===== src/rtl/wb_lfsr_pkg.sv =====
// Register map, control/status bit positions and mode encoding
// shared by the Wishbone LFSR generator and its core.
package wb_lfsr_pkg;

  localparam int REG_CTRL   = 0;
  localparam int REG_STATUS = 1;
  localparam int REG_STEP   = 2;
  localparam int TAPS_BASE  = 4;

  localparam int CTRL_RUN  = 0;
  localparam int CTRL_SOR  = 1;
  localparam int CTRL_MODE = 2;
  localparam int CTRL_LOAD = 7;

  localparam int STAT_ZERO = 0;
  localparam int STAT_BUSY = 1;

  // Steps queued by a step-on-read access of STATE byte 0.
  localparam int SOR_STEPS = 8;

  typedef enum logic {
    MODE_GALOIS = 1'b0,
    MODE_FIB    = 1'b1
  } lfsr_mode_t;

  function automatic int seed_base(input int nb);
    return TAPS_BASE + nb;
  endfunction

  function automatic int state_base(input int nb);
    return TAPS_BASE + 2 * nb;
  endfunction

endpackage


===== src/rtl/wb_lfsr_gen_core.sv =====
// LFSR state register with Galois/Fibonacci next-state logic.
// Load has priority over advance; an all-zero state stays locked.
module lfsr_core
  import wb_lfsr_pkg::*;
#(
  parameter int                LFSR_W    = 16,
  parameter logic [LFSR_W-1:0] RESET_VAL = 16'h0001
) (
  input  logic              clk,
  input  logic              rst,
  input  logic              mode,
  input  logic [LFSR_W-1:0] taps,
  input  logic              advance,
  input  logic              load,
  input  logic [LFSR_W-1:0] load_val,
  output logic [LFSR_W-1:0] state
);

  function automatic logic [LFSR_W-1:0] next_state(
    input logic [LFSR_W-1:0] s,
    input logic [LFSR_W-1:0] t,
    input logic              m
  );
    if (lfsr_mode_t'(m) == MODE_FIB)
      return {s[LFSR_W-2:0], ^(s & t)};
    else
      return (s >> 1) ^ (s[0] ? t : '0);
  endfunction

  always_ff @(posedge clk or posedge rst) begin
    if (rst)
      state <= RESET_VAL;
    else if (load)
      state <= load_val;
    else if (advance)
      state <= next_state(state, taps, mode);
  end

endmodule


===== src/rtl/wb_lfsr_gen.sv =====
// Wishbone slave wrapping a programmable LFSR: register decode, step counter, ack.
// Stalls the bus while a counted step burst is in progress.
module wb_lfsr_gen
  import wb_lfsr_pkg::*;
#(
  parameter int                LFSR_W       = 16,
  parameter int                DW           = 8,
  parameter int                AW           = 4,
  parameter logic [LFSR_W-1:0] DEFAULT_TAPS = 16'hB400,
  parameter logic [LFSR_W-1:0] DEFAULT_SEED = 16'h0001
) (
  input  logic          i_clk,
  input  logic          i_reset,
  input  logic          i_wb_cyc,
  input  logic          i_wb_stb,
  input  logic          i_wb_we,
  input  logic [AW-1:0] i_wb_addr,
  input  logic [DW-1:0] i_wb_data,
  output logic          o_wb_stall,
  output logic          o_wb_ack,
  output logic [DW-1:0] o_wb_data,
  output logic          o_bit
);

  localparam int NB         = LFSR_W / 8;
  localparam int SEED_BASE  = seed_base(NB);
  localparam int STATE_BASE = state_base(NB);

  logic [2:0]        ctrl;
  logic [LFSR_W-1:0] taps;
  logic [LFSR_W-1:0] seed;
  logic [LFSR_W-1:0] state;
  logic [DW-1:0]     step_cnt;
  logic [DW-1:0]     rd_data;
  logic              busy;
  logic              accept;
  logic              wr;
  logic              rd;
  logic              load;
  logic              sor_hit;
  logic              advance;
  int                addr;

  always_comb begin
    addr    = int'(i_wb_addr);
    busy    = (step_cnt != '0);
    accept  = i_wb_cyc & i_wb_stb & ~busy;
    wr      = accept & i_wb_we;
    rd      = accept & ~i_wb_we;
    load    = wr && (addr == REG_CTRL) && i_wb_data[CTRL_LOAD];
    sor_hit = rd && (addr == STATE_BASE) && ctrl[CTRL_SOR];
    // RUN and a pending count share one step per cycle.
    advance = ctrl[CTRL_RUN] | busy;
  end

  assign o_wb_stall = busy;
  assign o_bit      = state[0];

  always_comb begin
    rd_data = '0;
    if (addr == REG_CTRL) begin
      rd_data[2:0] = ctrl;
    end else if (addr == REG_STATUS) begin
      rd_data[STAT_ZERO] = (state == '0);
      rd_data[STAT_BUSY] = busy;
    end
    for (int k = 0; k < NB; k++) begin
      if (addr == TAPS_BASE + k)  rd_data = taps[8*k +: 8];
      if (addr == SEED_BASE + k)  rd_data = seed[8*k +: 8];
      if (addr == STATE_BASE + k) rd_data = state[8*k +: 8];
    end
  end

  always_ff @(posedge i_clk or posedge i_reset) begin
    if (i_reset) begin
      ctrl      <= '0;
      taps      <= DEFAULT_TAPS;
      seed      <= DEFAULT_SEED;
      step_cnt  <= '0;
      o_wb_ack  <= 1'b0;
      o_wb_data <= '0;
    end else begin
      o_wb_ack <= accept;
      if (rd)
        o_wb_data <= rd_data;
      if (wr && addr == REG_CTRL)
        ctrl <= i_wb_data[2:0];
      for (int k = 0; k < NB; k++) begin
        if (wr && addr == TAPS_BASE + k) taps[8*k +: 8] <= i_wb_data[7:0];
        if (wr && addr == SEED_BASE + k) seed[8*k +: 8] <= i_wb_data[7:0];
      end
      if (wr && addr == REG_STEP)
        step_cnt <= i_wb_data;
      else if (sor_hit)
        step_cnt <= DW'(SOR_STEPS);
      else if (busy)
        step_cnt <= step_cnt - 1'b1;
    end
  end

  lfsr_core #(
    .LFSR_W    (LFSR_W),
    .RESET_VAL (DEFAULT_SEED)
  ) u_core (
    .clk      (i_clk),
    .rst      (i_reset),
    .mode     (ctrl[CTRL_MODE]),
    .taps     (taps),
    .advance  (advance),
    .load     (load),
    .load_val (seed),
    .state    (state)
  );

endmodule


===== config.mk =====
export PLATFORM = ihp-sg13g2
export DESIGN_NAME = wb_lfsr_gen
export DESIGN_NICKNAME = d
export VERILOG_FILES = /design/src/rtl/wb_lfsr_pkg.sv /design/src/rtl/wb_lfsr_gen_core.sv /design/src/rtl/wb_lfsr_gen.sv
export SDC_FILE = /design/constraint.sdc
export NUM_CORES = 1
export LEC_CHECK = 0
export ABC_AREA = 1
export BUFFER_PORTS_ARGS = -buffer_cell sg13g2_buf_2
export CORE_UTILIZATION = 50
export CTS_CLUSTER_SIZE = 4
export DETAILED_ROUTE_END_ITERATION = 7
export GPL_TIMING_DRIVEN = 0
export HOLD_SLACK_MARGIN = 0.02
export PLACE_DENSITY = 0.69
export SETUP_SLACK_MARGIN = 0.1
export SLEW_MARGIN = 0
export SYNTH_ARGS = -nofsm -noshare
export SYNTH_HDL_FRONTEND = slang
export SYNTH_SLANG_ARGS = --single-unit

===== constraint.sdc =====
create_clock -name i_clk -period 3.29 [get_ports i_clk]
set_input_delay 0.4935 -clock i_clk [delete_from_list [all_inputs] [get_ports i_clk]]
set_output_delay 0.4935 -clock i_clk [all_outputs]
set_load 0.01 [all_outputs]

==> results_dict.tcl, run 1 <==
set metrics [dict create \
    swShare_pct 27.5 \
    ctsResizeCount 0 \
    period_needed_ps 2170 \
    area_growth_pct 13.0 \
    grt_max_degree 17 \
    synth_seq_area_share_pct 46.4 \
    die_x_microns 155 \
    startpoint "step_cnt[0]" \
    crit_fanout 8 \
    root_buffer "buf_4" \
    netSwitchingPower_mw 0.767 \
    netlist_top_cells_area "dfrbpq_1 46%, nand2_1 13%, o21ai_1 10%" \
    hold_viol 0 \
    drcViolationCount 0 \
    postSynthCellCount 510 \
    clkTransAtPathRegs_ps 30 \
    initial_core_util_pct 51.3 \
    grt_overflow 0 \
    critPathArrivalTime_ps 2360 \
    slew_viol_final 0 \
    wire_per_inst_microns 28.2 \
    yosys.cell_count.top_type "nand2_1" \
    drt_iter0_markers 290 \
    whs_ps 305 \
    boundaryPins 28 \
    numCtsBuffers 17 \
    place_area_sq_um 7660 \
    hp-class "flip-flop to flip-flop" \
    fin_crit_sh_pct 66.0 \
    cts_hold_buffers 0 \
    internal_power_mw 2.02 \
    cts_tree "built" \
    stdcell_area_sq_um 8120 \
    std_cell_rows 31 \
    fillCellCount 803 \
    power_density_nw_per_um2 343 \
    tightest_slew_ps 500 \
    grt_pass1_vias 3913 \
    cap_violations 0 \
    nWellTaps 0 \
    post-place-cells 569 \
    pre_cts_ws_ps 1140 \
    rsz0062_at_grt "false" \
    outcome "complete, but fails checks" \
    yosysTopAreaCell "dfrbpq_1" \
    clock-sinks 68 \
    cts_buffer_depth 2 \
    failed_checks "fanout limit" \
    clockPowerShare_pct 22.4 \
    antenna_cells 0 \
    synth_area_per_cell_sq_um 14.1 \
    finalNonFillerCells 598 \
    yosysWarnings 1 \
    start_kind "flip-flop" \
    total_power_mw 2.79 \
    synthTopCellsByCount "124 x nand2_1, 79 x o21ai_1, 68 x dfrbpq_1" \
    skew_ps 6.35 \
    drt-total-wl_microns 16900 \
    grt_use_total_pct 9.85 \
    final_nets 605 \
    cp.required_ps 3480 \
    synth_top_flop_cell "dfrbpq_1" \
    hpwl_microns 13200 \
    core-area_sq_um 14000 \
    drv_fanout 1 \
    p_comb_share_pct 23.7 \
    vias_per_cell 6.58 \
    crit_type "flip-flop to flip-flop" \
    finalSetupViolCount 0 \
    timing.fmax_mhz 461 \
    grt_pass1_wl_microns 26500 \
    dieArea_sq_um 24000 \
    num_vias 3937 \
    port_buffers 27 \
    synth_cell_type_count 26 \
    drt_first_pass_iters 4 \
    final_core_util_pct 58.0 \
    h-tree-depth 4 \
    multi_input_area_sq_um 3410 \
    setup_tns_ps 0 \
    setup_slack_ps 1120 \
    r2r_start "step_cnt[0]" \
    cts_setup_buffers 0 \
    antenna_found_initial 0 \
    drive_above_1_share_pct 10.2 \
    synth_top_area_share_pct 46.4 \
    ff_latch_area_sq_um 3330 \
    ys_seq_elements 68 \
    die_height_microns 155 \
    min_from "o_wb_data[7]" \
    leakage_nw 402 \
    clkLatencyLatePin_ps 330 \
    endpoint_kind "flip-flop" \
    synth_nets 527 \
    ir_drop_mv 4.48 \
    seq_power_share_pct 53.9 \
    maxSlewHeadroom_pct 80.1 \
    synth_area_sq_um 7190 \
    routabilityCongestion 0.517 \
    ant_nets 0 \
]
[routing by layer]
| layer | GRT usage (%) | wire length (microns) | vias to the layer above |
|---|---|---|---|
| Metal1 | - | - | 1947 |
| Metal2 | 23.9 | 8130 | 1825 |
| Metal3 | 16.1 | 7680 | 161 |
| Metal4 | 0.286 | 1030 | 4 |
| Metal5 | 0 | 11 | - |
[state kept, by name, indices dropped and copies added, names as in the netlist]
name          cells
o_wb_ack          1
o_wb_data         8
u_core.state     16
step_cnt          8
seed             16
ctrl              3
taps             16
[layout by cell type (no fill, tap or decap), types with 6 or more instances in the layout]
master	count
nand2_1	124
o21ai_1	79
dfrbpq_1	68
inv_1	60
buf_1	43
buf_2	30
nor2_1	28
a21oi_1	27
a22oi_1	22
xnor2_1	18
nand3_1	18
buf_8	16
nand4_1	10
nor2b_1	8
a221oi_1	6
[power groups by stage]
stage	clock network, mW	logic, mW	registers, mW
2_1_floorplan	0	0.471	1.47
3_3_place_gp	0	0.617	1.51
3_5_place_dp	0	0.649	1.51
4_1_cts	0.628	0.655	1.50
5_1_grt	0.669	0.742	1.52
6_report	0.626	0.661	1.50
[final timing paths]
kind	depth (start not counted)	endpoint	slack, ps
min	2	o_wb_data[7]	300
min reg2reg	2	o_wb_data[7]	300
max reg2reg	11	u_core.state[2]	1120
max in group asynchronous	5	o_wb_data[2]	2100
max	11	u_core.state[2]	1120
min in group asynchronous	3	u_core.state[8]	590
[logic make-up after synthesis]
logic type | after synthesis | synth area share [%]
and+or+nand+nor | 212 | 23.7
muxes | 4 | 1.01
buffers and inverters | 68 | 6.14
DFF | 68 | 46.4
xor gates and xnor gates | 23 | 4.65
AOI/OAI and AO/OA | 135 | 18.1
[layout make-up]
type                       instances  area share (%)
multi-input combinational        374            42.0
sequential                        68            41.0
timing repair buffer              59            5.88
clock buffer                      17            4.83
inverter                          50            3.40
buffer                            18            2.03
clock inverter                    12           0.804
[worst max-delay path, stage by stage, from the launching register on]
cell and delay [ps]:
dfrbpq_1 200, nor2_2 110, nand4_1 260, nor3_2 200
nand2_2 170, nor2_2 170, inv_2 90, nor2_1 250
inv_1 160, buf_4 120, buf_1 180, o21ai_1 120
No activity file was read; power rests on OpenSTA's default activity.
==> run 2, diff against run 1 <==
--- a/config.mk
+++ b/config.mk
@@ -5,7 +5,7 @@
 export SDC_FILE = /design/constraint.sdc
 export NUM_CORES = 1
 export LEC_CHECK = 0
-export ABC_AREA = 1
+export ABC_AREA = 0
 export BUFFER_PORTS_ARGS = -buffer_cell sg13g2_buf_2
 export CORE_UTILIZATION = 50
 export CTS_CLUSTER_SIZE = 4
==> constraint.sdc (replaced) <==
create_clock -name i_clk -period 2.1 [get_ports i_clk]
set_input_delay 0.315 -clock i_clk [delete_from_list [all_inputs] [get_ports i_clk]]
set_output_delay 0.315 -clock i_clk [all_outputs]
set_load 0.01 [all_outputs]
==> results_dict.tcl, run 2 <==
set metrics [dict create \
    worst-path-buf-inv 6 \
    maxSlewHeadroom_pct 88.2 \
    endpoint_kind "flip-flop" \
    std_cell_rows 31 \
    crit_path_cell_trace "or4_1 > buf_4 > nand2b_2 > buf_4 > nor2_1 > buf_1 > buf_1 > buf_1 > buf_1 > nor2_1 > a21oi_1 > a21oi_1" \
    fin_crit_sh_pct 87.3 \
    root_buffer "buf_4" \
    hpwl_microns 12600 \
    finalSetupViolCount 0 \
    dr_wl_metal3_microns 7550 \
    routabilityCongestion 0.534 \
    final_core_util_pct 57.9 \
    routedLengthmetal2_microns 7390 \
    critPathArrivalTime_ps 2040 \
    post-place-cells 518 \
    antenna_found_initial 0 \
    outcome "complete, but fails checks" \
    drt-total-wl_microns 16200 \
    die_x_microns 155 \
    ys_seq_elements 68 \
    die_height_microns 155 \
    tightest_slew_ps 296 \
    crit_path_top_delay_cell "dfrbpq_1" \
    clkLatencyLatePin_ps 340 \
    postSynthCellCount 463 \
    grt_pass1_wl_microns 25400 \
    period_needed_ps 1830 \
    yosysTopAreaCell "dfrbpq_1" \
    cts_buffer_depth 2 \
    netlist_top_cells_area "dfrbpq_1 46%, mux2_1 7.5%, a21oi_1 6.5%" \
    drcViolationCount 0 \
    cap_violations 0 \
    dr.max_layer_used "Metal5" \
    crit_type "flip-flop to flip-flop" \
    final_common_cell "buf_1" \
    h-tree-depth 4 \
    num_vias 3674 \
    area_growth_pct 12.4 \
    leakage_nw 415 \
    crit_fanout 8 \
    largestRegisters "seed (16), taps (16), u_core.state (16)" \
    clkTransAtPathRegs_ps 40 \
    port_buffers 22 \
    nWellTaps 0 \
    final_cell_mix "75 x buf_1, 68 x dfrbpq_1, 64 x nor2_1" \
    drt_first_pass_iters 4 \
    rsz0062_at_grt "false" \
    finalNonFillerCells 547 \
    grt_pass1_vias 3659 \
    power_density_nw_per_um2 463 \
    drv_fanout 1 \
    ant_nets 0 \
    clock-sinks 68 \
    wire_per_inst_microns 29.6 \
    place_area_sq_um 7680 \
    skew_ps 4.92 \
    cts_hold_buffers 0 \
    vias_per_cell 6.72 \
    cp.required_ps 2310 \
    critPathTopFamily "buffers and inverters" \
    synth_top_area_share_pct 46.0 \
    synth_area_sq_um 7240 \
    initial_core_util_pct 51.5 \
    timing.fmax_mhz 546 \
    drt_iter0_markers 285 \
    fillCellCount 747 \
    drive_above_1_share_pct 9.32 \
    synth_cell_type_count 31 \
    grt_use_total_pct 9.53 \
    ir_drop_mv 5.19 \
    wl_metal4_microns 1150 \
    slowest_delay_ps 220 \
    start_kind "flip-flop" \
    dieArea_sq_um 24100 \
    yosys.cell_count.top_type "dfrbpq_1" \
    ctsResizeCount 0 \
    grt_max_degree 17 \
    synthTopCellsByCount "68 x dfrbpq_1, 64 x nor2_1, 52 x a21oi_1" \
    stdcell_area_sq_um 8140 \
    cts_tree "built" \
    synth_nets 480 \
    numCtsBuffers 17 \
    slew_viol_final 0 \
    cts_setup_buffers 0 \
    hold_viol 0 \
    hp-class "primary input to flip-flop" \
    boundaryPins 28 \
    failed_checks "fanout limit" \
    synth_top_flop_cell "dfrbpq_1" \
    antenna_cells 0 \
    core-area_sq_um 14100 \
    critPathMostFrequentCell "buf_1" \
    synth_area_per_cell_sq_um 15.6 \
    grt_overflow 0 \
    synth_seq_area_share_pct 46.0 \
    yosysWarnings 1 \
    final_nets 554 \
]
==> run 2: cell count changes in the layout (fill, tap and decap cells not counted), sizes merged, moves of 8 or more <==
cell   before  now
o21ai      79   29
nand4      10    2
nand2     128   38
nand3      18    8
inv        62   27
a21oi      27   52
nor2b       8   18
buf        94  119
mux2        4   30
nor2       31   64
xnor2      18   29
==> run 2: worst register-to-register path: stages (launching register included) <==
cell,delay (ps)
dfrbpq_1,220
or4_1,220
buf_4,90
nand2b_2,100
buf_4,100
nor2_1,50
buf_1,120
buf_1,220
buf_1,150
buf_1,200
nor2_1,80
a21oi_1,80
a21oi_1,70
==> run 2: path summary, 6_finish.rpt <==
kind                       slack [ps]    startpoint  depth (start not counted)         endpoint
setup / recovery                  270   step_cnt[0]                         12  u_core.state[2]
hold / removal                    170  i_wb_data[5]                          2         taps[13]
setup reg to reg                  270   step_cnt[0]                         12  u_core.state[2]
hold reg to reg                   300  o_wb_data[6]                          2     o_wb_data[6]
max in group asynchronous         770       i_reset                          7         seed[13]
min in group asynchronous         560       i_reset                          4          seed[1]
==> run 2: where the power goes <==
part           total, mW  internal (mW)  switching (mW)
registers           1.98           1.95          0.0273
logic              0.814          0.336           0.478
clock network      0.973          0.591           0.381
total               3.77           2.88           0.886
==> run 2: logic make-up (layout without fill, tap and decap cells) <==
kind of cell,Yosys count,after routing,share of synthesized area [%]
xor+xnor,31,31,6.22
compound gates,110,110,14.9
simple gates,161,161,18.6
flops,68,68,46.0
buf+inv,62,146,6.22
mux,31,31,8.05
==> run 2: layer usage <==
layer	vias up	track usage, %
Metal5	-	0
Metal4	19	0.322
Metal3	160	16.1
Metal2	1710	22.4
Metal1	1785	-
==> run 2: final cells by class <==
class	instances	area, sq um	share of cell area, %
buffer	47	367	4.50
inverter	15	83.5	1.03
timing repair buffer	55	439	5.40
clock buffer	17	392	4.82
multi-input combinational	333	3460	42.5
sequential	68	3330	40.9
clock inverter	12	65.3	0.803
==> run 2: stage by stage <==
step	power [mW]	hold WS [ps]	setup WS, ps	setup TNS [ps]
6_report	3.77	172	268	0
5_1_grt	3.93	163	136	0
4_1_cts	3.76	165	292	0
3_5_place_dp	2.80	292	294	0
3_3_place_gp	2.77	294	-108	-5350
2_1_floorplan	2.59	272	389	0
==> run 3, diff against run 2 <==
--- a/config.mk
+++ b/config.mk
@@ -13,6 +13,7 @@
 export GPL_TIMING_DRIVEN = 0
 export HOLD_SLACK_MARGIN = 0.02
 export PLACE_DENSITY = 0.69
+export REMOVE_ABC_BUFFERS = 1
 export SETUP_SLACK_MARGIN = 0.1
 export SLEW_MARGIN = 0
 export SYNTH_ARGS = -nofsm -noshare
==> results_dict.tcl, run 3 (synthesis gave the netlist of run 2 again) <==
set metrics [dict create \
    clock-sinks 68 \
    crit_type "primary input to flip-flop" \
    min_to "taps[12]" \
    r2r_start "step_cnt[0]" \
    endpoint_kind "flip-flop" \
    maxSlewHeadroom_pct 87.4 \
    setup_tns_ps 0 \
    routabilityCongestion 0.498 \
    wire_per_inst_microns 30.0 \
    fin_crit_sh_pct 90.8 \
    slew_viol_final 0 \
    finalSetupViolCount 0 \
    initial_core_util_pct 51.5 \
    period_needed_ps 1910 \
    final_nets 530 \
    drt_iter0_markers 289 \
    boundaryPins 28 \
    hp-class "primary input to flip-flop" \
    antenna_found_initial 0 \
    antenna_cells 0 \
    num_vias 3490 \
    cts_setup_buffers 0 \
    cts_hold_buffers 0 \
    numCtsBuffers 17 \
    critPathArrivalTime_ps 2120 \
    cts_tree "built" \
    root_buffer "buf_4" \
    drt-total-wl_microns 15700 \
    timing.fmax_mhz 524 \
    cts_buffer_depth 2 \
    ctsResizeCount 0 \
    grt_pass1_vias 3516 \
    ir_drop_mv 8.98 \
    routedLengthmetal2_microns 7740 \
    min_from "i_wb_data[4]" \
    final_cell_mix "68 x dfrbpq_1, 64 x nor2_1, 52 x a21oi_1" \
    final_common_cell "dfrbpq_1" \
    grt_max_degree 17 \
    power_density_nw_per_um2 467 \
    h-tree-depth 4 \
    area_growth_pct 9.75 \
    wl_metal4_microns 967 \
    hpwl_microns 11900 \
    drv_fanout 1 \
    fillCellCount 767 \
    grt_overflow 0 \
    nWellTaps 0 \
    ff_latch_area_sq_um 3330 \
    tightest_slew_ps 316 \
    cap_violations 0 \
    leakage_nw 424 \
    ant_nets 0 \
    whs_path_depth 2 \
    dieArea_sq_um 24100 \
    largestRegisters "seed (16), taps (16), u_core.state (16)" \
    reg2reg_depth 7 \
    crit_fanout 8 \
    port_buffers 27 \
    cp.required_ps 2310 \
    outcome "complete, but fails checks" \
    rsz0062_at_grt "false" \
    skew_ps 7.98 \
    hold_viol 0 \
    vias_per_cell 6.67 \
    start_kind "primary input" \
    die_x_microns 155 \
    core-area_sq_um 14100 \
    clkLatencyLatePin_ps 340 \
    drive_above_1_share_pct 9.75 \
    dr_wl_metal3_microns 6910 \
    failed_checks "fanout limit" \
    drt_first_pass_iters 5 \
    die_height_microns 155 \
    clkTransAtPathRegs_ps 30 \
    reg2reg_to "seed[15]" \
    multi_input_area_sq_um 3460 \
    drcViolationCount 0 \
    grt_use_total_pct 9.11 \
    grt_pass1_wl_microns 24300 \
    std_cell_rows 31 \
    final_core_util_pct 56.5 \
    r2r_slack_ps 230 \
]
[run 3: cell types whose count changed in the layout (fill, tap and decap cells not counted), sizes merged]
cell  previous run  this run
buf            119        95
[run 3: layer usage]
layer,global-route usage [%],share of wire [%]
Metal5,0,0.60
Metal4,0.492,6.2
Metal3,14.5,44
Metal2,22.4,49
[run 3: power breakdown]
| part | internal, mW | switching (mW) |
|---|---|---|
| clock network | 0.592 | 0.385 |
| logic | 0.293 | 0.293 |
| registers | 1.96 | 0.189 |
[run 3: per-stage QoR]
stage               hold slack [ps]  power [mW]  setup slack, ps  instance area, sq um  cells
detailed placement              294        2.74             -162                  7450    489
global placement                286        2.70             -170                  7120    443
global route                    147        3.85             98.2                  7950    523
CTS                             155        3.71              189                  7910    518
finish                          161        3.71              193                  7950    523
floorplan                       272        2.52              389                  6870    416
[run 3: worst max-delay path by stage]
stage,startpoint,endpoint,cells past startpoint
after global routing,i_wb_addr[1],u_core.state[8],12
after floorplan,i_reset,ctrl[0],1
after CTS,i_wb_addr[1],u_core.state[8],12
final,i_wb_addr[1],u_core.state[9],12
after global placement,i_wb_addr[0],u_core.state[14],7
after detailed placement,i_wb_addr[1],u_core.state[8],12
[run 3: worst max-delay path: stages]
cell and delay [ps]:
buf_2 80, buf_1 170, buf_1 190, nor2_1 220, nand3_1 180, nor3_2 220, nand2_1 150, buf_1 180
buf_1 140, buf_1 160, nor2_1 80, a21oi_1 40
[run 3: final cells by class]
type / instances / share of cell area [%]
inverter: 15 / 1.05
timing repair buffer: 78 / 7.74
clock buffer: 17 / 4.93
clock inverter: 12 / 0.822
sequential: 68 / 41.9
multi-input combinational: 333 / 43.5
